--- src/rtl/nvm_burst_reader_if.sv ---
// Bus bundle for nvm_burst_reader: request/control, NVM serial port and
// word-level valid/ready read channel. The reader uses the slave modport;
// the requester / NVM side uses the master modport.
interface nvm_burst_reader_if #(
  parameter int DATA_W  = 8,
  parameter int ADDR_W  = 8,
  parameter int BURST_W = 4
);
  logic                read_en;
  logic                abort;
  logic [ADDR_W-1:0]   start_addr;
  logic [BURST_W-1:0]  burst_len;
  logic [ADDR_W-1:0]   nvm_addr;
  logic                load;
  logic                shift;
  logic                serial_in;
  logic [DATA_W-1:0]   rd_data;
  logic                rd_valid;
  logic                rd_ready;
  logic                rd_perr;
  logic                busy;
  logic                done;

  modport slave (
    input  read_en, abort, start_addr, burst_len, serial_in, rd_ready,
    output nvm_addr, load, shift, rd_data, rd_valid, rd_perr, busy, done
  );

  modport master (
    output read_en, abort, start_addr, burst_len, serial_in, rd_ready,
    input  nvm_addr, load, shift, rd_data, rd_valid, rd_perr, busy, done
  );
endinterface

--- src/rtl/nvm_burst_reader.sv ---
// nvm_burst_reader: reads a burst of consecutive NVM words through the
// serial load/shift port, deserialises each word MSB first and hands it out
// on a valid/ready channel.
// Build option: define NVM_BURST_READER_PARITY_EN to expect one trailing
// even-parity bit per word (SHIFT lasts DATA_W+1 cycles, rd_perr reports a
// mismatch). Without it SHIFT lasts DATA_W cycles and rd_perr stays 0.
module nvm_burst_reader #(
  parameter int DATA_W  = 8,
  parameter int ADDR_W  = 8,
  parameter int BURST_W = 4
) (
  input  logic               clk,
  input  logic               rst,
  nvm_burst_reader_if.slave  bus
);

`ifdef NVM_BURST_READER_PARITY_EN
  localparam int SHIFT_LEN = DATA_W + 1;
`else
  localparam int SHIFT_LEN = DATA_W;
`endif
  localparam int CNT_W = $clog2(SHIFT_LEN + 1);
  localparam logic [CNT_W-1:0] BIT_LAST = CNT_W'(SHIFT_LEN - 1);

  typedef enum logic [2:0] {
    IDLE  = 3'd0,
    LOAD  = 3'd1,
    SHIFT = 3'd2,
    HOLD  = 3'd3,
    DONE  = 3'd4
  } state_t;

  state_t              state_q;
  logic [ADDR_W-1:0]   nvm_addr_q;
  logic [BURST_W-1:0]  wcnt_q;
  logic [CNT_W-1:0]    bcnt_q;
  logic [DATA_W-1:0]   rd_data_q;
  logic                load_q;
  logic                shift_q;
  logic                rd_valid_q;
  logic                rd_perr_q;
  logic                done_q;
  logic                busy_q;

`ifdef NVM_BURST_READER_PARITY_EN
  // Even parity over the deserialised data bits.
  function automatic logic word_parity(input logic [DATA_W-1:0] w);
    return ^w;
  endfunction
`endif

  // Burst sequencer: state, counters, shift register and all registered outputs.
  always_ff @(posedge clk) begin
    if (rst) begin
      state_q    <= IDLE;
      nvm_addr_q <= '0;
      wcnt_q     <= '0;
      bcnt_q     <= '0;
      rd_data_q  <= '0;
      load_q     <= 1'b0;
      shift_q    <= 1'b0;
      rd_valid_q <= 1'b0;
      rd_perr_q  <= 1'b0;
      done_q     <= 1'b0;
      busy_q     <= 1'b0;
    end else if (bus.abort && (state_q != IDLE)) begin
      // Abort wins over everything, including a handshake in HOLD; no done.
      state_q    <= IDLE;
      load_q     <= 1'b0;
      shift_q    <= 1'b0;
      rd_valid_q <= 1'b0;
      rd_perr_q  <= 1'b0;
      done_q     <= 1'b0;
      busy_q     <= 1'b0;
    end else begin
      case (state_q)
        IDLE: begin
          done_q <= 1'b0;
          if (bus.read_en && !bus.abort) begin
            nvm_addr_q <= bus.start_addr;
            wcnt_q     <= bus.burst_len;
            load_q     <= 1'b1;
            busy_q     <= 1'b1;
            state_q    <= LOAD;
          end
        end
        LOAD: begin
          load_q  <= 1'b0;
          shift_q <= 1'b1;
          bcnt_q  <= '0;
          state_q <= SHIFT;
        end
        SHIFT: begin
          bcnt_q <= bcnt_q + CNT_W'(1);
`ifdef NVM_BURST_READER_PARITY_EN
          // The final shift cycle carries the parity bit, kept out of rd_data.
          if (bcnt_q != BIT_LAST)
            rd_data_q <= {rd_data_q[DATA_W-2:0], bus.serial_in};
`else
          rd_data_q <= {rd_data_q[DATA_W-2:0], bus.serial_in};
`endif
          if (bcnt_q == BIT_LAST) begin
            shift_q    <= 1'b0;
            rd_valid_q <= 1'b1;
            state_q    <= HOLD;
`ifdef NVM_BURST_READER_PARITY_EN
            rd_perr_q  <= word_parity(rd_data_q) ^ bus.serial_in;
`endif
          end
        end
        HOLD: begin
          if (rd_valid_q && bus.rd_ready) begin
            rd_valid_q <= 1'b0;
            rd_perr_q  <= 1'b0;
            if (wcnt_q == '0) begin
              done_q  <= 1'b1;
              state_q <= DONE;
            end else begin
              wcnt_q     <= wcnt_q - BURST_W'(1);
              nvm_addr_q <= nvm_addr_q + ADDR_W'(1);
              load_q     <= 1'b1;
              state_q    <= LOAD;
            end
          end
        end
        DONE: begin
          done_q  <= 1'b0;
          busy_q  <= 1'b0;
          state_q <= IDLE;
        end
        default: begin
          load_q     <= 1'b0;
          shift_q    <= 1'b0;
          rd_valid_q <= 1'b0;
          rd_perr_q  <= 1'b0;
          done_q     <= 1'b0;
          busy_q     <= 1'b0;
          state_q    <= IDLE;
        end
      endcase
    end
  end

  assign bus.nvm_addr = nvm_addr_q;
  assign bus.load     = load_q;
  assign bus.shift    = shift_q;
  assign bus.rd_data  = rd_data_q;
  assign bus.rd_valid = rd_valid_q;
  assign bus.rd_perr  = rd_perr_q;
  assign bus.busy     = busy_q;
  assign bus.done     = done_q;

endmodule
--- src/flat_wrapper.sv ---
// flat-port wrapper written by rule: the top's interface ports become plain ports
module nvm_burst_reader_flat 
#(
  parameter int DATA_W  = 8,
  parameter int ADDR_W  = 8,
  parameter int BURST_W = 4
)
  (clk, rst, bus_read_en, bus_abort, bus_start_addr, bus_burst_len, bus_serial_in, bus_rd_ready, bus_nvm_addr, bus_load, bus_shift, bus_rd_data, bus_rd_valid, bus_rd_perr, bus_busy, bus_done);
  nvm_burst_reader_if #(.DATA_W(DATA_W), .ADDR_W(ADDR_W), .BURST_W(BURST_W)) bus_i ();
  input  logic clk;
  input  logic rst;
  input wire logic [$bits(bus_i.read_en)-1:0] bus_read_en;
  input wire logic [$bits(bus_i.abort)-1:0] bus_abort;
  input wire logic [$bits(bus_i.start_addr)-1:0] bus_start_addr;
  input wire logic [$bits(bus_i.burst_len)-1:0] bus_burst_len;
  input wire logic [$bits(bus_i.serial_in)-1:0] bus_serial_in;
  input wire logic [$bits(bus_i.rd_ready)-1:0] bus_rd_ready;
  output wire logic [$bits(bus_i.nvm_addr)-1:0] bus_nvm_addr;
  output wire logic [$bits(bus_i.load)-1:0] bus_load;
  output wire logic [$bits(bus_i.shift)-1:0] bus_shift;
  output wire logic [$bits(bus_i.rd_data)-1:0] bus_rd_data;
  output wire logic [$bits(bus_i.rd_valid)-1:0] bus_rd_valid;
  output wire logic [$bits(bus_i.rd_perr)-1:0] bus_rd_perr;
  output wire logic [$bits(bus_i.busy)-1:0] bus_busy;
  output wire logic [$bits(bus_i.done)-1:0] bus_done;
  assign bus_i.read_en = bus_read_en;
  assign bus_i.abort = bus_abort;
  assign bus_i.start_addr = bus_start_addr;
  assign bus_i.burst_len = bus_burst_len;
  assign bus_i.serial_in = bus_serial_in;
  assign bus_i.rd_ready = bus_rd_ready;
  assign bus_nvm_addr = bus_i.nvm_addr;
  assign bus_load = bus_i.load;
  assign bus_shift = bus_i.shift;
  assign bus_rd_data = bus_i.rd_data;
  assign bus_rd_valid = bus_i.rd_valid;
  assign bus_rd_perr = bus_i.rd_perr;
  assign bus_busy = bus_i.busy;
  assign bus_done = bus_i.done;
  nvm_burst_reader #(.DATA_W(DATA_W), .ADDR_W(ADDR_W), .BURST_W(BURST_W)) u_core (.clk(clk), .rst(rst), .bus(bus_i));
endmodule
--- config.mk ---
export PLATFORM = ihp-sg13g2
export DESIGN_NAME = nvm_burst_reader_flat
export DESIGN_NICKNAME = d
export VERILOG_FILES = /design/src/rtl/nvm_burst_reader_if.sv /design/src/rtl/nvm_burst_reader.sv /design/src/flat_wrapper.sv
export SDC_FILE = /design/constraint.sdc
export NUM_CORES = 1
export LEC_CHECK = 0
export ABC_CLOCK_PERIOD_IN_PS = 1620
export BUFFER_PORTS_ARGS = -buffer_cell sg13g2_buf_4
export CORE_ASPECT_RATIO = 0.9
export CORE_UTILIZATION = 35
export CTS_CLUSTER_SIZE = 7
export DETAILED_ROUTE_END_ITERATION = 10
export MAX_ROUTING_LAYER = Metal4
export RECOVER_POWER = 100
export SETUP_SLACK_MARGIN = 0.1
export SYNTH_ARGS = -nofsm -noshare
export SYNTH_HDL_FRONTEND = slang
export SYNTH_SLANG_ARGS = --single-unit
export TNS_END_PERCENT = 10
--- constraint.sdc ---
create_clock -name clk -period 1.62 [get_ports clk]
set_input_delay 0.324 -clock clk [delete_from_list [all_inputs] [get_ports clk]]
set_output_delay 0.324 -clock clk [all_outputs]
set_load 0.02 [all_outputs]
# == Yosys cells after proc, flatten, opt, wreduce, memory -nomap -nowiden ==
# Index checks and enable logic that the tools add are counted.
# totals
register_bits,33
out_inout_bits,22
word_cells,85
# classes
add_sub_neg,3
n_eq_ne,10
n_mux,28
bitwise_logic,7
reduce_logical,26
# op_table
cell,count
8-bit 2-to-1 mux,3
4-bit one-hot mux with 2 select lines,2
8-bit one-hot mux with 2 select lines,1
3-bit 2-to-1 mux,4
4-bit 2-to-1 mux,3
3-bit one-hot mux with 4 select lines,1
2-bit AND reduction,5
1-bit one-hot mux with 3 select lines,3
3-bit AND reduction,3
3-bit OR reduction,3
8-bit by 1-bit adder with 8-bit output (second input constant),1
1-bit 2-to-1 mux,8
2-bit by 1-bit inequality test with 1-bit output (second input constant),4
1-bit inverter,7
3-bit by 2-bit == test with 1-bit output (second input constant),2
1-bit one-hot mux with 2 select lines,3
2-bit OR reduction,3
5-bit AND reduction,1
4-bit by 1-bit adder with 4-bit output (second input constant),1
4-bit by 3-bit == test with 1-bit output (second input constant),1
4-bit logical NOT,1
4-bit AND reduction,1
2-bit nonzero test,2
4-bit OR reduction,1
8 further kinds,10

# == Longest topological paths before layout ==
# Gate-level depths: netlist of run 1.
# depth
word_depth,4
ltp_mapped,7

# == Least setup slack after synthesis of run 1 ==
# No wires, ideal clock.
# synth_path
kind,input-to-reg
startpoint,input port bus_rd_ready
endpoint,register u_core.wcnt_q[2]
t_arrival_ns,0.993
t_required_ns,1.493
setup_slack_ns,0.501
cell_stages,6
path_cell_list,and4_1 -> a21oi_2 -> nor4_2 -> buf_8 -> nand3_1 -> o21ai_1
# synth_via
elab_chain_cells,3
# synth_lines
item,line_no,rtl
start: declaration,flat_wrapper.sv:17,input wire logic [$bits(bus_i.rd_ready)-1:0] bus_rd_ready;
1-bit logical AND,nvm_burst_reader.sv:112,if (rd_valid_q && bus.rd_ready) begin
2-bit by 1-bit inequality test with 1-bit output (no source line),n/a,
5-bit AND reduction (no source line),n/a,
end signal: assignment,nvm_burst_reader.sv:81,wcnt_q <= bus.burst_len;
end signal: assignment,nvm_burst_reader.sv:119,wcnt_q <= wcnt_q - BURST_W'(1);
end: declaration,nvm_burst_reader.sv:35,logic [BURST_W-1:0] wcnt_q;
# Every way passes these cells.
# A chain may end at the register's enable or synchronous reset.

# == Worst setup path in the final report of run 1 ==
# layout_path
startpoint,register u_core.state_q[1]
endpoint,register u_core.wcnt_q[2]
# layout_via
elab_chain_cells,4
elab_cells_between_ends,11
# layout_lines
item,line_no,rtl
start: declaration,nvm_burst_reader.sv:33,state_t state_q;
start signal: assignment,nvm_burst_reader.sv:55,state_q <= IDLE;
start signal: assignment,nvm_burst_reader.sv:68,state_q <= IDLE;
start signal: assignment,nvm_burst_reader.sv:84,state_q <= LOAD;
"parallel branches: the longest is 4 deep, another holds 5-bit AND reduction",n/a,
# Parallel ways; which one is timed is not known.

==> impl_metrics.ini, run 1 <==
[status]
status = finished, final reports clean

[yosys]
yosys.area.top_type = dfrbpq_1
syn_area_per_cell_sq_um = 15.1
synth_warnings = 1
ys_seq_elements = 32
seq_area_frac_synth_pct = 47.1
yosysTopAreaCellShare_pct = 47.1
netlist_instances = 221
synth.area.top_cells = dfrbpq_1, a21oi_1, o21ai_1
syn-cell-area_sq_mm = 0.00333
synth_cell_types = 32

[sta]
tns_ns = 0
worstMarginPinSlew_ns = 0.271
hold-worst-slack_ns = 0.246
post-route-period-util_pct = 81.6
relSlewSlack_pct = 89.2
skew_ns = 0.00633
drv_fanout = 0
fmax_mhz = 756
drv_slew = 0
finalSetupViolations = 0
min_period_ns = 1.32
grt_setup_unrepaired = no
hold_viol = 0

[clock_network]
cts_resized = 0
clock-root-buffer = buf_4
h-tree-depth = 3
cts.sinks = 32
holdBufCountCts = 0
ctsLongestPathBuffers = 2
cts_setup_buffers = 0
cts_made_buffers = 9
clk_transition_reported_paths_ns = 0.04
clk_latency_ns = 0.23
cts_tree = done

[detailed_routing]
drc_errors = 0
firstDrtPassIters = 4
first_iter_violations = 69
ant_nets = 0
wire_per_inst_um = 20.5
via_count = 1690
via_per_inst = 5.58
wl_um = 6220

[cells_and_area]
drive_above_1_share_pct = 9.57
antenna_cells = 0
final_common_cell = buf_1
layout_common_cells = buf_1, a21oi_1, dfrbpq_1, tiehi
finalNetCount = 323
area_growth_syn_to_layout_pct = 21.2
finalInstanceArea_sq_mm = 0.00404
utilization_pct = 43.5

[placement]
io_buffers = 38
gp_congestion = 0.598
dpl_cell_area_sq_mm = 0.00407
dpl.hpwl_um = 4860

[hold_path]
hold_class = in -> reg
hold_start = rst
min_path_cells = 2

[setup_path]
r2r_slack_ns = 0.30
r2r_end = u_core.wcnt_q[2]
end_kind = flip-flop
crit_end = u_core.wcnt_q[2]
critPathArrivalTime_ns = 1.43
reg2reg_depth = 8
cp-startpoint = u_core.state_q[1]
path_max_fanout = 8
worstReg2RegStart = u_core.state_q[1]
crit_required_ns = 1.72
critPathKind = reg -> reg
startpoint_type = flip-flop

[power_and_ir_drop]
power_frac_comb_pct = 9.0
swShare_pct = 17.2
p_clk_share_pct = 23.2
irDropWorstVdd_mv = 4.27
pwr-share-seq_pct = 67.8
power.density_mw_per_mm2 = 410
switchingPower_w = 0.000284
p_leak_nw = 340
total_power_w = 0.00165
p_int_w = 0.00137

[die]
die-area_sq_mm = 0.0176
fp-row-count = 24
nWellTaps = 0
start_util_pct = 35.9
coreArea_sq_mm = 0.00928
io_pins = 40
die_x_um = 138
die_y_um = 128

[global_route]
grt_pass1_vias = 1700
overflow = 0
grt_pass1_wl_um = 9870
antenna_found_initial = 0
gr-usage-all-layers_pct = 7.25
grt_max_degree = 9

[run]
drv_cap = 0
## layer usage
| layer | wire [um] | GRT usage [%] |
|---|---|---|
| Metal2 | 3290 | 12.9 |
| Metal4 | 73 | 0 |
| Metal3 | 2860 | 8.37 |
| Metal5 | 0 | - |
## cell usage after synthesis, drive strengths merged
| master | n |
|---|---|
| xor2 | 1 |
| and3 | 1 |
| nand2 | 24 |
| nand2b | 2 |
| a21o | 3 |
| o21ai | 26 |
| or4 | 1 |
| a221oi | 3 |
| inv | 10 |
| nand3b | 4 |
| buf | 16 |
| nor2 | 18 |
| nor3 | 10 |
| nor2b | 6 |
| or2 | 3 |
| tiehi | 1 |
| a21oi | 32 |
| nand4 | 2 |
| tielo | 1 |
| nor4 | 4 |
| and2 | 8 |
| a22oi | 6 |
| and4 | 2 |
| nand3 | 5 |
| dfrbpq | 32 |
## layout make-up
class | instances | area [sq um]
flip-flops and latches | 32 | 1570
tie cells | 33 | 240
repair buffers | 58 | 544
multi-input cells | 161 | 1500
clock buffers | 9 | 131
fillers | 603 | 5240
inverters | 10 | 54.4
## flip-flops by register name, indices dropped and copies added, names as in the netlist
register             cells
u_core.bus.shift         1
u_core.bcnt_q            4
u_core.bus.rd_valid      1
u_core.bus.load          1
u_core.bus.busy          1
u_core.bus.done          1
u_core.bus.rd_data       8
u_core.bus.nvm_addr      8
u_core.wcnt_q            4
u_core.state_q           3
## critical path: stages, from the launching register on
cell	delay (ns)
dfrbpq_1	0.24
buf_1	0.16
nand3b_1	0.13
buf_1	0.16
buf_1	0.13
nor3_1	0.15
a21o_1	0.11
nand3_1	0.09
o21ai_1	0.05
## worst min-delay path by stage
stage and to:
2_1_floorplan u_core.wcnt_q[3], 3_3_place_gp u_core.bus.rd_data[7], 3_5_place_dp u_core.bus.rd_data[7], 4_1_cts u_core.bus.rd_data[2], 5_1_grt u_core.bus.rd_data[2], 6_report u_core.bus.rd_data[2]
## per-stage QoR
step	instances	setup slack, ns
6_report	303	0.298
4_1_cts	303	0.280
3_3_place_gp	294	0.288
5_1_grt	303	0.168
2_1_floorplan	252	0.501
3_5_place_dp	294	0.277
## kinds of logic (layout without fill, tap and decap cells)
logic type | Yosys count | in the layout | share of synthesized area (%)
compound gates | 70 | 70 | 20.4
flops | 32 | 32 | 47.1
other cells | 2 | 33 | 0.436
buf+inv | 26 | 77 | 7.19
simple gates | 90 | 90 | 24.5
xor+xnor | 1 | 1 | 0.436
## power by group through the flow
stage	Combinational, W	Clock [W]	Sequential (W)
2_1_floorplan	0.0000910	0	0.00114
3_3_place_gp	0.000160	0	0.00113
3_5_place_dp	0.000161	0	0.00113
4_1_cts	0.000161	0.000402	0.00112
5_1_grt	0.000165	0.000437	0.00112
6_report	0.000149	0.000383	0.00112
Power figures use the tool's default switching activity.
==> inputs of run 2 (changes only) <==
- ABC_AREA: default -> 1
- ABC_CLOCK_PERIOD_IN_PS: 1620 -> 1350
- clock period: 1.62 -> 1.35 ns (I/O delays scaled with it)
==> run 2 against run 1 <==
Global-route usage shrank 0.22 points. Combinational power grew to 6.7 times the previous value. Maximum frequency increased by 12%. Area after synthesis decreased by 2.0%. Sequential cell count stayed put. Via count fell by 3.8%. Largest cell class unchanged.
==> impl_metrics.ini, run 2 <==
[setup_path]
cp_common_cell = nor2_1
r2r_slack_ns = 0.16
worstReg2RegStart = u_core.state_q[0]
crit_path_max_incr_delay_ns = 0.21
critPathKind = reg -> reg
critPathSlowestCell = dfrbpq_1
crit_required_ns = 1.44
path_max_fanout = 8
end_kind = flip-flop
reg2reg_depth = 6
path_cells = nor2_1, nand2_1, nor2_1, buf_1, o21ai_1, a21oi_1
critPathArrivalTime_ns = 1.28
r2r_end = u_core.bus.rd_data[5]
startpoint_type = flip-flop

[sta]
finalSetupViolations = 0
hold_viol = 0
grt_setup_unrepaired = yes
tns_ns = 0
worstMarginPinSlew_ns = 0.238
skew_ns = 0.00542
relSlewSlack_pct = 90.5
drv_slew = 0
fmax_mhz = 844
min_period_ns = 1.19
drv_fanout = 0
post-route-period-util_pct = 87.8

[global_route]
grt.busiest_layer = Metal2
antenna_found_initial = 0
globalRoutemetal4Util_pct = 0
grt_max_degree = 9
grt_pass1_vias = 1702
use_metal2_pct = 11.7
overflow = 0
grt_pass1_wl_um = 9660
metal3_usage_pct = 8.92
gr-usage-all-layers_pct = 7.03

[status]
status = finished, final reports clean

[detailed_routing]
firstDrtPassIters = 4
drc_errors = 0
wl_um = 6000
via_per_inst = 5.05
first_iter_violations = 42
ant_nets = 0
wire_per_inst_um = 18.6
via_count = 1625

[hold_path]
min_path_cells = 2
hold_class = in -> reg
hold_end = u_core.bcnt_q[3]
hold_start = rst

[die]
die-area_sq_mm = 0.0173
die_y_um = 127
nWellTaps = 0
start_util_pct = 37.0
fp-row-count = 23
die_x_um = 137
io_pins = 40
coreArea_sq_mm = 0.00881

[yosys]
syn-cell-area_sq_mm = 0.00326
ys_seq_elements = 32
synth_common_cells = nand2_1, a21oi_1, inv_1
synth_ff_type = dfrbpq_1
synth.most_common_cell = nand2_1
netlist_instances = 238
yosysTopAreaCellShare_pct = 48.1
synth.area.top_cells = dfrbpq_1, a21oi_1, nand2_1
seq_area_frac_synth_pct = 48.1
yosys.area.top_type = dfrbpq_1
synth_warnings = 1
syn_area_per_cell_sq_um = 13.7
synth_cell_types = 22

[clock_network]
cts_made_buffers = 9
clk_transition_reported_paths_ns = 0.04
clk_latency_ns = 0.22
ctsLongestPathBuffers = 2
cts_tree = done
clock-root-buffer = buf_4
cts.sinks = 32
h-tree-depth = 3

[power_and_ir_drop]
pwr-share-seq_pct = 53.8
power.density_mw_per_mm2 = 785
switchingPower_w = 0.000976
swShare_pct = 30.9
power_frac_comb_pct = 31.5
p_int_w = 0.00218
irDropWorstVdd_mv = 6.27
p_leak_nw = 308
p_clk_share_pct = 14.7

[placement]
dpl.hpwl_um = 4860
gp_congestion = 0.576
dpl_cell_area_sq_mm = 0.00402
io_buffers = 38

[cells_and_area]
antenna_cells = 0
layout_common_cells = nand2_1, a21oi_1, inv_1, buf_1
finalInstanceArea_sq_mm = 0.00403
finalNetCount = 342
drive_above_1_share_pct = 11.5
area_growth_syn_to_layout_pct = 23.4
final_common_cell = nand2_1

[run]
drv_cap = 0
==> run 2: cell count changes in the layout (fill, tap and decap cells not counted), sizes merged, moves of 5 or more <==
cell | previous run | this run
nand2 | 24 | 45
nor2 | 18 | 23
nand3 | 5 | 11
buf | 67 | 62
a22oi | 6 | 1
inv | 10 | 36
a21oi | 32 | 38
nor3 | 10 | 5
and2 | 8 | 1
==> run 2: metrics by stage <==
stage | power, W | util [%] | hold slack (ns) | cells | setup slack [ns]
final | 0.00316 | 45.7 | 0.202 | 322 | 0.165
after global routing | 0.00338 | 45.7 | 0.191 | 322 | 0.0404
after CTS | 0.00328 | 47.4 | 0.200 | 322 | 0.142
after detailed placement | 0.00280 | 45.7 | 0.277 | 311 | 0.103
after global placement | 0.00279 | 45.7 | 0.276 | 311 | 0.150
after floorplan | 0.00247 | - | 0.260 | 269 | 0.307
==> run 2: how the worst max path moves through the flow <==
stage	start	end	slack (ns)	depth (start not counted)
after floorplan	u_core.bus.nvm_addr[0]	u_core.bus.nvm_addr[6]	0.31	7
after global placement	u_core.state_q[2]	u_core.bus.nvm_addr[1]	0.15	7
after detailed placement	u_core.state_q[1]	u_core.bus.nvm_addr[6]	0.10	8
after CTS	u_core.state_q[2]	u_core.bus.nvm_addr[6]	0.14	11
after global routing	u_core.state_q[0]	u_core.bus.rd_data[0]	0.04	6
final	u_core.state_q[0]	u_core.bus.rd_data[5]	0.16	6
==> run 2: power by group through the flow <==
| stage | Combinational [W] | Clock (W) | Sequential [W] |
|---|---|---|---|
| finish | 0.000996 | 0.000465 | 0.00170 |
| global route | 0.00114 | 0.000520 | 0.00172 |
| CTS | 0.00109 | 0.000478 | 0.00171 |
| detailed placement | 0.00108 | 0 | 0.00173 |
| global placement | 0.00107 | 0 | 0.00173 |
| floorplan | 0.000692 | 0 | 0.00178 |
==> run 2: repair_timing <==
action                     in CTS  in global routing
pin swaps                       1                  0
hold buffers                    0                  0
gates resized for setup         0                  4
setup buffers                   2                  0
setup endpoints to repair       2                 13
==> run 2: logic make-up (layout without fill, tap and decap cells) <==
family,after synthesis,count (layout),share of synthesized area (%)
XOR/XNOR,4,4,1.78
other,2,33,0.445
buffers and inverters,45,98,9.68
AND/OR/NAND/NOR,94,94,23.0
AO/OA/AOI/OAI,61,61,17.0
flip-flops,32,32,48.1
==> run 2: worst max-delay path, delay by kind of cell (launching register included) <==
family | cells | cell delay [ns]
AOI/OAI and AO/OA | 2 | 0.17
buffers and inverters | 1 | 0.20
DFF | 1 | 0.21
and+or+nand+nor | 3 | 0.48
==> run 2: metal layers <==
layer | routed length [um] | part of all wire, % | vias up
Metal5 | 0 | 0 | -
Metal4 | 75 | 1.2 | 0
Metal3 | 2760 | 46 | 18
Metal2 | 3170 | 53 | 689
Metal1 | - | - | 918
==> run 2: area by class of cell <==
cell class	instances	area (sq um)
Fill cell	573	4780
Multi-Input combinational cell	159	1370
Inverter	36	203
Clock buffer	9	131
Tie cell	33	240
Timing Repair Buffer	53	517
Sequential cell	32	1570
==> inputs of run 3 (changes only) <==
- CORE_ASPECT_RATIO: 0.9 -> 0.6
- HOLD_SLACK_MARGIN: default -> 0.15
==> run 3 against run 2 <==
Clock power about the same. Die area is 1.2% higher. Sequential share of layout area unchanged. Wire length did not move. Via count rose by 1.7%. Register-to-register slack lost 0.03 ns. Global-route usage down 0.23 points. Count of clock-buffer cells in the layout is the same. Sequential cell count stayed put. Critical endpoint is now u_core.bus.nvm_addr[5]. Largest cell class unchanged. Largest power group unchanged.
==> impl_metrics.ini, run 3 (synthesis results as in run 2) <==
[status]
status = finished, final reports clean

[clock_network]
cts_made_buffers = 9
h-tree-depth = 3
ctsLongestPathBuffers = 2
clock-root-buffer = buf_4
clk_transition_reported_paths_ns = 0.04
cts_tree = done
cts.sinks = 32
clk_latency_ns = 0.22

[global_route]
grt_max_degree = 9
antenna_found_initial = 0
grt_pass1_vias = 1657
grt_pass1_wl_um = 9590
overflow = 0
gr-usage-all-layers_pct = 6.80

[placement]
gp_congestion = 0.638
dpl.hpwl_um = 4800
io_buffers = 38
place_ws_ns = 0.0684

[power_and_ir_drop]
p_leak_nw = 322
irDropWorstVdd_mv = 12.9
power.density_mw_per_mm2 = 788

[cells_and_area]
regArea_sq_mm = 0.00157
antenna_cells = 0
drive_above_1_share_pct = 11.2
final_common_cell = nand2_1
layout_common_cells = nand2_1, a21oi_1, inv_1, buf_1
finalNetCount = 342
area_growth_syn_to_layout_pct = 23.4
multi_input_area_sq_mm = 0.00136
fill_cells = 562

[die]
die_y_um = 110
io_pins = 40
die-area_sq_mm = 0.0175
start_util_pct = 36.5
coreArea_sq_mm = 0.00893
fp-row-count = 19
die_x_um = 160
nWellTaps = 0

[sta]
finalSetupViolations = 0
drv_fanout = 0
worst_slack_ns = 0.133
skew_ns = 0.00558
min_period_ns = 1.22
worstMarginPinSlew_ns = 0.174
relSlewSlack_pct = 93.0
hold_viol = 0
grt_setup_unrepaired = yes
post-route-period-util_pct = 90.1
tns_ns = 0
fmax_mhz = 822
drv_slew = 0

[detailed_routing]
wl_um = 6000
ant_nets = 0
first_iter_violations = 95
via_count = 1652
firstDrtPassIters = 4
via_per_inst = 5.13
drc_errors = 0
wire_per_inst_um = 18.6

[setup_path]
crit_required_ns = 1.46
critPathSlowestCell = dfrbpq_1
end_kind = flip-flop
crit_path_max_incr_delay_ns = 0.21
startpoint_type = flip-flop
path_max_fanout = 6
critPathKind = reg -> reg
critPathArrivalTime_ns = 1.32
path_cells = nor2_1, nand2_2, nand2_1, nand3_1, nor2_2, buf_2, nand3_1, nand2_1, nor2_1

[hold_path]
hold_class = in -> reg

[run]
drv_cap = 0
-- run 3: path summary, 6_finish.rpt --
path / end / from / slack (ns) / cells past startpoint
worst max-delay path: u_core.bus.nvm_addr[5] / u_core.state_q[1] / 0.13 / 9
worst min-delay path: u_core.bcnt_q[3] / rst / 0.20 / 2
worst min register to register: u_core.bcnt_q[1] / u_core.bcnt_q[1] / 0.29 / 2
worst max register to register: u_core.bus.nvm_addr[5] / u_core.state_q[1] / 0.13 / 9
-- run 3: critical path: cells and delay by family (launching register included) --
kind                   cells  cell delay [ns]
buffers and inverters      1             0.14
and+or+nand+nor            8             0.75
DFF                        1             0.21
-- run 3: cell type report --
| cell class | count | share of cell area [%] |
|---|---|---|
| sequential | 32 | 38.9 |
| timing repair buffer | 53 | 13.0 |
| multi-input combinational | 159 | 33.8 |
| inverter | 36 | 5.05 |
| tie | 33 | 5.95 |
| clock buffer | 9 | 3.24 |
-- run 3: power by group --
group | total (W) | switching (W) | internal (W)
combinational | 0.00101 | 0.000646 | 0.000360
sequential | 0.00170 | 0.000113 | 0.00159
clock | 0.000462 | 0.000219 | 0.000243
total | 0.00317 | 0.000978 | 0.00219
-- run 3: repair_timing --
item,4_1_cts,5_1_grt
hold buffers,0,0
setup buffers,2,0
endpoints found under the setup margin,8,17
resized for setup,0,4
pin swaps,1,1
-- run 3: metrics by stage --
stage                     std cells  hold WS, ns  area [sq um]  power, W  utilization (%)
after floorplan                 269        0.260          3490   0.00247                -
after global placement          311        0.279          4020   0.00279             45.0
after detailed placement        311        0.278          4020   0.00280             45.0
after CTS                       322        0.194          4170   0.00327             46.7
after global routing            322        0.182          4030   0.00339             45.1
final                           322        0.203          4030   0.00317             45.1
-- run 3: per-layer routing --
metal | wire (um) | GRT usage, % | up-vias | part of all wire, %
Metal1 | - | - | 918 | -
Metal2 | 2800 | 10.8 | 704 | 47
Metal3 | 3100 | 8.91 | 30 | 52
Metal4 | 110 | 0 | 0 | 1.8
Metal5 | 0 | - | - | 0
